File: config.mk
export PLATFORM = ihp-sg13g2
export DESIGN_NAME = imem_dmem_responder_flat
export DESIGN_NICKNAME = d
export VERILOG_FILES = /design/src/rtl/imem_dmem_responder_pkg.sv /design/src/rtl/imem_dmem_responder_if.sv /design/src/rtl/imem_dmem_responder_req_slot.sv /design/src/rtl/imem_dmem_responder.sv /design/src/flat_wrapper.sv
export SDC_FILE = /design/constraint.sdc
export NUM_CORES = 1
export LEC_CHECK = 0
export BUFFER_PORTS_ARGS = -buffer_cell sg13g2_buf_2
export CAP_MARGIN = 40
export CORE_MARGIN = 20
export CORE_UTILIZATION = 40
export DETAILED_ROUTE_END_ITERATION = 8
export PLACE_DENSITY = 0.58
export SETUP_SLACK_MARGIN = 0.5
export SYNTH_ARGS = -nofsm -noshare
export SYNTH_HDL_FRONTEND = slang
export SYNTH_SLANG_ARGS = --single-unit
File: constraint.sdc
create_clock -name clk -period 2.95 [get_ports clk]
set_clock_uncertainty 0.1 [all_clocks]
set_input_delay 0.295 -clock clk [delete_from_list [all_inputs] [get_ports clk]]
set_output_delay 0.295 -clock clk [all_outputs]
set_load 0.02 [all_outputs]
File: src/rtl/imem_dmem_responder_pkg.sv
// Shared widths, request payload and arbiter state encoding for the IF/MEM memory responder.
package imem_dmem_responder_pkg;

    localparam int unsigned ADDR_W = 32;
    localparam int unsigned DATA_W = 32;
    localparam int unsigned MASK_W = DATA_W / 8;

    typedef struct packed {
        logic [ADDR_W-1:0] addr;
        logic [MASK_W-1:0] rmask;
        logic [MASK_W-1:0] wmask;
        logic [DATA_W-1:0] wdata;
    } mem_req_t;

    typedef enum logic [1:0] {
        IDLE,
        SERVE_D,
        SERVE_I
    } resp_arb_state_t;

endpackage

File: src/rtl/imem_dmem_responder_if.sv
// Generic req/resp memory bus: requester drives the request, responder returns data and a resp pulse.
interface imem_dmem_responder_if
    import imem_dmem_responder_pkg::*;
();

    logic              req;
    logic [ADDR_W-1:0] addr;
    logic [MASK_W-1:0] rmask;
    logic [MASK_W-1:0] wmask;
    logic [DATA_W-1:0] wdata;
    logic [DATA_W-1:0] rdata;
    logic              resp;

    modport master (output req, addr, rmask, wmask, wdata, input rdata, resp);
    modport slave (input req, addr, rmask, wmask, wdata, output rdata, resp);
    // Read-only responder view, used for the instruction fetch port.
    modport rd_slave (input req, addr, rmask, output rdata, resp);

endinterface

File: src/rtl/imem_dmem_responder_req_slot.sv
// Single-entry holding register for one outstanding request.
module imem_dmem_responder_req_slot
    import imem_dmem_responder_pkg::*;
(
    input  logic     clk,
    input  logic     rst,
    input  logic     load,
    input  logic     clear,
    input  mem_req_t din,
    output logic     full,
    output mem_req_t dout
);

    // Clear wins; a load into an occupied slot is dropped so the held request stays intact.
    always_ff @(posedge clk) begin
        if (rst) begin
            full <= 1'b0;
            dout <= '0;
        end else if (clear) begin
            full <= 1'b0;
        end else if (load && !full) begin
            full <= 1'b1;
            dout <= din;
        end
    end

endmodule

File: src/rtl/imem_dmem_responder.sv
// Serialises IF-stage fetches and MEM-stage data accesses onto one backing memory port, D before I.
module imem_dmem_responder
    import imem_dmem_responder_pkg::*;
(
    input  logic                     clk,
    input  logic                     rst,
    imem_dmem_responder_if.rd_slave  imem,
    imem_dmem_responder_if.slave     dmem,
    imem_dmem_responder_if.master    mem
);

    resp_arb_state_t state;

    logic     i_full, d_full;
    logic     i_load, d_load;
    logic     i_clear, d_clear;
    mem_req_t i_in, d_in;
    mem_req_t i_held, d_held;
    mem_req_t i_pick, d_pick;

    // Incoming payloads; fetches never write.
    assign i_in = '{addr: imem.addr, rmask: imem.rmask, wmask: '0, wdata: '0};
    assign d_in = '{addr: dmem.addr, rmask: dmem.rmask, wmask: dmem.wmask, wdata: dmem.wdata};

    assign i_load  = imem.req && !i_full;
    assign d_load  = dmem.req && !d_full;
    assign i_clear = (state == SERVE_I) && mem.resp;
    assign d_clear = (state == SERVE_D) && mem.resp;

    // A request arriving this cycle is visible to arbitration straight from the port.
    assign i_pick = i_full ? i_held : i_in;
    assign d_pick = d_full ? d_held : d_in;

    imem_dmem_responder_req_slot u_i_slot (
        .clk   (clk),
        .rst   (rst),
        .load  (i_load),
        .clear (i_clear),
        .din   (i_in),
        .full  (i_full),
        .dout  (i_held)
    );

    imem_dmem_responder_req_slot u_d_slot (
        .clk   (clk),
        .rst   (rst),
        .load  (d_load),
        .clear (d_clear),
        .din   (d_in),
        .full  (d_full),
        .dout  (d_held)
    );

    // Arbiter FSM with registered backing request and pipeline responses.
    always_ff @(posedge clk) begin
        if (rst) begin
            state      <= IDLE;
            mem.req    <= 1'b0;
            mem.addr   <= '0;
            mem.rmask  <= '0;
            mem.wmask  <= '0;
            mem.wdata  <= '0;
            imem.resp  <= 1'b0;
            imem.rdata <= '0;
            dmem.resp  <= 1'b0;
            dmem.rdata <= '0;
        end else begin
            imem.resp <= 1'b0;
            dmem.resp <= 1'b0;
            case (state)
                IDLE: begin
                    if (d_full || d_load) begin
                        state     <= SERVE_D;
                        mem.req   <= 1'b1;
                        mem.addr  <= d_pick.addr;
                        mem.rmask <= d_pick.rmask;
                        mem.wmask <= d_pick.wmask;
                        mem.wdata <= d_pick.wdata;
                    end else if (i_full || i_load) begin
                        state     <= SERVE_I;
                        mem.req   <= 1'b1;
                        mem.addr  <= i_pick.addr;
                        mem.rmask <= i_pick.rmask;
                        mem.wmask <= '0;
                        mem.wdata <= '0;
                    end
                end
                SERVE_D: begin
                    if (mem.resp) begin
                        state      <= IDLE;
                        mem.req    <= 1'b0;
                        dmem.rdata <= mem.rdata;
                        dmem.resp  <= 1'b1;
                    end
                end
                SERVE_I: begin
                    if (mem.resp) begin
                        state      <= IDLE;
                        mem.req    <= 1'b0;
                        imem.rdata <= mem.rdata;
                        imem.resp  <= 1'b1;
                    end
                end
                default: begin
                    state   <= IDLE;
                    mem.req <= 1'b0;
                end
            endcase
        end
    end

endmodule

File: src/flat_wrapper.sv
// flat-port wrapper written by rule: the top's interface ports become plain ports
module imem_dmem_responder_flat import imem_dmem_responder_pkg::*;
  (clk, rst, imem_req, imem_addr, imem_rmask, imem_rdata, imem_resp, dmem_req, dmem_addr, dmem_rmask, dmem_wmask, dmem_wdata, dmem_rdata, dmem_resp, mem_req, mem_addr, mem_rmask, mem_wmask, mem_wdata, mem_rdata, mem_resp);
  imem_dmem_responder_if imem_i ();
  imem_dmem_responder_if dmem_i ();
  imem_dmem_responder_if mem_i ();
  input  logic clk;
  input  logic rst;
  input wire logic [$bits(imem_i.req)-1:0] imem_req;
  input wire logic [$bits(imem_i.addr)-1:0] imem_addr;
  input wire logic [$bits(imem_i.rmask)-1:0] imem_rmask;
  output wire logic [$bits(imem_i.rdata)-1:0] imem_rdata;
  output wire logic [$bits(imem_i.resp)-1:0] imem_resp;
  input wire logic [$bits(dmem_i.req)-1:0] dmem_req;
  input wire logic [$bits(dmem_i.addr)-1:0] dmem_addr;
  input wire logic [$bits(dmem_i.rmask)-1:0] dmem_rmask;
  input wire logic [$bits(dmem_i.wmask)-1:0] dmem_wmask;
  input wire logic [$bits(dmem_i.wdata)-1:0] dmem_wdata;
  output wire logic [$bits(dmem_i.rdata)-1:0] dmem_rdata;
  output wire logic [$bits(dmem_i.resp)-1:0] dmem_resp;
  output wire logic [$bits(mem_i.req)-1:0] mem_req;
  output wire logic [$bits(mem_i.addr)-1:0] mem_addr;
  output wire logic [$bits(mem_i.rmask)-1:0] mem_rmask;
  output wire logic [$bits(mem_i.wmask)-1:0] mem_wmask;
  output wire logic [$bits(mem_i.wdata)-1:0] mem_wdata;
  input wire logic [$bits(mem_i.rdata)-1:0] mem_rdata;
  input wire logic [$bits(mem_i.resp)-1:0] mem_resp;
  assign imem_i.req = imem_req;
  assign imem_i.addr = imem_addr;
  assign imem_i.rmask = imem_rmask;
  assign imem_rdata = imem_i.rdata;
  assign imem_resp = imem_i.resp;
  assign dmem_i.req = dmem_req;
  assign dmem_i.addr = dmem_addr;
  assign dmem_i.rmask = dmem_rmask;
  assign dmem_i.wmask = dmem_wmask;
  assign dmem_i.wdata = dmem_wdata;
  assign dmem_rdata = dmem_i.rdata;
  assign dmem_resp = dmem_i.resp;
  assign mem_req = mem_i.req;
  assign mem_addr = mem_i.addr;
  assign mem_rmask = mem_i.rmask;
  assign mem_wmask = mem_i.wmask;
  assign mem_wdata = mem_i.wdata;
  assign mem_i.rdata = mem_rdata;
  assign mem_i.resp = mem_resp;
  imem_dmem_responder u_core (.clk(clk), .rst(rst), .imem(imem_i), .dmem(dmem_i), .mem(mem_i));
endmodule
==> metrics.md <==
| Metric | Value |
|---|---|
| Status | finished clean |
| Fmax | 560 MHz |
| Chip width | 288 um |
| Synthesis-to-finish area growth | 24.5% |
| Antenna violations before repair | 0 |
| Residual DRC count | 0 |
| Worst r2r src | u_core.u_i_slot.full$_SDFFE_PP0P_ |
| Hpwl dp | 46000 um |
| Slew at the pin closest to its max-slew limit | 0.465 ns |
| Htree depth | 3 |
| Row cnt | 64 |
| Crit share post-route | 60.6% |
| RePlAce Congestion | 0.566 |
| Clock sinks | 251 |
| Cell Pwr Density | 293 mW/mm^2 |
| GRT overflow | 0 |
| HP Class | in -> reg |
| Hold endpoint | u_core.u_i_slot.dout[42]$_SDFFE_PP0P_ |
| Leak pwr | 1970 nW |
| CTS tree | built |
| Initial core utilization | 41.0% |
| Cells after Synth | 1489 |
| Yosys reg bits | 251 |
| Port bufs | 283 |
| CORE AREA | 0.0599 sq mm |
| DR vias/cell | 5.45 |
| Die Y | 288 um |
| Worst Min Path Start | imem_addr[2] |
| Largest net degree at the start of global routing | 9 |
| DR WL/cell | 26.7 um |
| Startpoint Class | flop |
| Final ANT Viol Nets | 0 |
| RSZ-0062 raised after global routing | no |
| Worst R2R Setup Slack | 1.16 ns |
| WS Path Type | reg -> reg |
| DRT Metal2 WL | 29100 um |
| Post-CTS Setup Bufs | 0 |
| Initial DRC Count | 515 |
| Nets | 2272 |
| CP endpoint kind | flop |
| Post-CTS Resized | 0 |
| Pre-Repair DR Iteration Count | 4 |
| Clock buffer count from CTS | 41 |
| Max Root-Sink Buffers | 3 |
| Critical-path cell with the highest stage delay | dfrbpq_1 |
| CTS clk-pin slew, worst paths | 0.03 ns |
| Worst-case reg-to-reg path depth | 8 |
| Clock root cell | buf_8 |
| Final WL | 56800 um |
| CP required | 3.02 ns |
| Final max-slew violation count | 0 |
| CP Cell Sequence | or4_1, buf_1, buf_1, buf_1, buf_1, buf_1, and4_1, nor3_1 |
| Wire length on Metal3 | 27200 um |
| Reg-to-Reg End | u_core.mem.wmask[3]$_SDFFE_PP0P_ |
| Endpoints failing setup | 0 |
| Seq/Total Area, Yosys | 50.0% |
| Normalized max-slew margin | 81.5% |
| First-pass GRT wire length | 86000 um |
| Cts hold-fix bufs | 0 |
| Boundary pin count | 284 |
| Arr. time, crit path | 1.86 ns |
| Full die area | 0.0829 sq mm |
| Clk Latency, worst-skew pair | 0.31 ns |
| TNS Setup | 0 ns |
| DR vias | 11600 |
| Syn. warnings | 1 |
| Worst path max stage delay | 0.24 ns |
| ANT cells | 0 |
| GRT Overall Usage | 8.89% |
| Share of layout cells above drive strength 1 | 15.6% |
| WL Metal4 | 493 um |
| Well tap count | 0 |
| Syn avg cell area | 16.5 sq um |
| Tmin final | 1.79 ns |
| Hold depth | 3 |
| Mapped Area | 0.0246 sq mm |
| Final hold vios | 0 |
| Pins over their fanout limit | 0 |
| CP max FO | 8 |
| FILL cells | 3557 |
| Crit-path most repeated cell | buf_1 |
| Number of global-route vias before repair | 12300 |
| Yosys cell types | 26 |
| Final hold slack | 0.0695 ns |
| Peak VDD IR | 3.57 mV |
| Max-capacitance violation count | 0 |
## area by class of cell
type | instances | area [sq um] | area share [%]
sequential | 251 | 12300 | 40.2
inverter | 177 | 963 | 3.15
multi-input combinational | 905 | 9650 | 31.5
tie | 251 | 1820 | 5.95
timing repair buffer | 500 | 4150 | 13.6
clock buffer | 42 | 1710 | 5.59
## kinds of logic (layout without fill, tap and decap cells)
| family | count (synthesis) | in the layout | share of synthesized area [%] |
|---|---|---|---|
| DFF | 251 | 251 | 50.0 |
| and+or+nand+nor | 512 | 512 | 20.6 |
| buffers and inverters | 332 | 719 | 10.7 |
| other | 1 | 251 | 0.0295 |
| AOI/OAI and AO/OA | 357 | 357 | 16.0 |
| muxes | 36 | 36 | 2.66 |
## per-stage QoR
stage | std cells | worst slack [ns] | power, mW | util (%) | cell area (sq um)
global route | 2126 | 0.965 | 9.28 | 51.1 | 30600
CTS | 2126 | 1.13 | 9.03 | 51.1 | 30600
floorplan | 1739 | 1.80 | 5.76 | - | 26400
finish | 2126 | 1.16 | 8.97 | 51.1 | 30600
detailed placement | 2084 | 1.02 | 6.13 | 48.2 | 28900
global placement | 2084 | 1.07 | 6.12 | 48.2 | 28900
## flip-flops by register name (all words and copies together) (netlist names)
register / flops
u_core.dmem.rdata: 32
u_core.imem.rdata: 32
u_core.mem.wdata: 32
u_core.dmem.resp: 1
u_core.mem.req: 1
u_core.u_d_slot.dout: 72
u_core.u_d_slot.full: 1
u_core.state: 2
u_core.imem.resp: 1
u_core.mem.addr: 32
u_core.mem.rmask: 4
u_core.mem.wmask: 4
u_core.u_i_slot.full: 1
u_core.u_i_slot.dout: 36
## per-layer routing
metal	share of wire, %	global-route usage [%]
Metal5	0	0
Metal3	48	15.4
Metal2	51	20.5
Metal4	0.87	0.0990
## worst max-delay path, delay by kind of cell (launching register included)
family,cells,cell delay [ns]
buf+inv,5,0.90
flops,1,0.24
simple gates,3,0.42
## power by group
group / switching (mW) / internal, mW
registers: 0.0874 / 4.93
clock network: 1.03 / 1.85
logic: 0.624 / 0.446
## synth_stat cells
| cell type | number | share of area, % |
|---|---|---|
| tiehi | 1 | 0.030 |
| nor2_1 | 6 | 0.18 |
| nand2_2 | 1 | 0.044 |
| buf_8 | 15 | 1.4 |
| buf_1 | 52 | 1.5 |
| and2_1 | 1 | 0.037 |
| buf_4 | 23 | 1.4 |
| nor2b_1 | 3 | 0.11 |
| nor2_2 | 1 | 0.044 |
| nor3_1 | 69 | 2.5 |
| mux2_1 | 36 | 2.7 |
| a221oi_1 | 36 | 2.1 |
| o21ai_1 | 2 | 0.074 |
| or4_1 | 1 | 0.059 |
| nand2b_1 | 1 | 0.037 |
| a21o_1 | 140 | 7.2 |
| dfrbpq_1 | 251 | 50 |
| inv_1 | 177 | 3.9 |
| or2_1 | 34 | 1.3 |
| a21oi_1 | 179 | 6.6 |
| nand3_1 | 108 | 4.0 |
| or3_1 | 1 | 0.052 |
| and4_1 | 72 | 4.3 |
| nand3b_1 | 74 | 3.8 |
| buf_2 | 65 | 2.4 |
| nand2_1 | 140 | 4.1 |
## worst max-delay path by stage
stage	start	slack, ns	endpoint	cells past startpoint
6_report	u_core.u_i_slot.full$_SDFFE_PP0P_	1.16	u_core.mem.wmask[3]$_SDFFE_PP0P_	8
5_1_grt	u_core.state[0]$_SDFFE_PP0P_	0.97	u_core.u_d_slot.dout[49]$_SDFFE_PP0P_	7
4_1_cts	u_core.state[0]$_SDFFE_PP0P_	1.13	u_core.u_d_slot.dout[49]$_SDFFE_PP0P_	7
3_5_place_dp	mem_resp	1.02	u_core.u_d_slot.dout[49]$_SDFFE_PP0P_	8
3_3_place_gp	mem_resp	1.07	u_core.u_d_slot.dout[48]$_SDFFE_PP0P_	8
2_1_floorplan	dmem_req	1.80	u_core.mem.addr[10]$_SDFFE_PP0P_	6
## placed cells by master (no fill, tap or decap)
master    netlist  final
nor3_1         69     69
nand2_1       140    140
nor2b_1         3      3
buf_16          0     33
buf_8          15      9
or4_1           1      1
buf_2          65    288
a221oi_1       36     36
tiehi           1    251
nand2_2         1      1
nand2b_1        1      1
a21oi_1       179    179
nand3b_1       74     74
nand3_1       108    108
or3_1           1      1
buf_1          52    212
or2_1          34     34
and2_1          1      1
nor2_2          1      1
dfrbpq_1      251    251
nor2_1          6      6
and4_1         72     72
inv_1         177    177
a21o_1        140    140
o21ai_1         2      2
mux2_1         36     36
(Power assumes the default switching activity.)
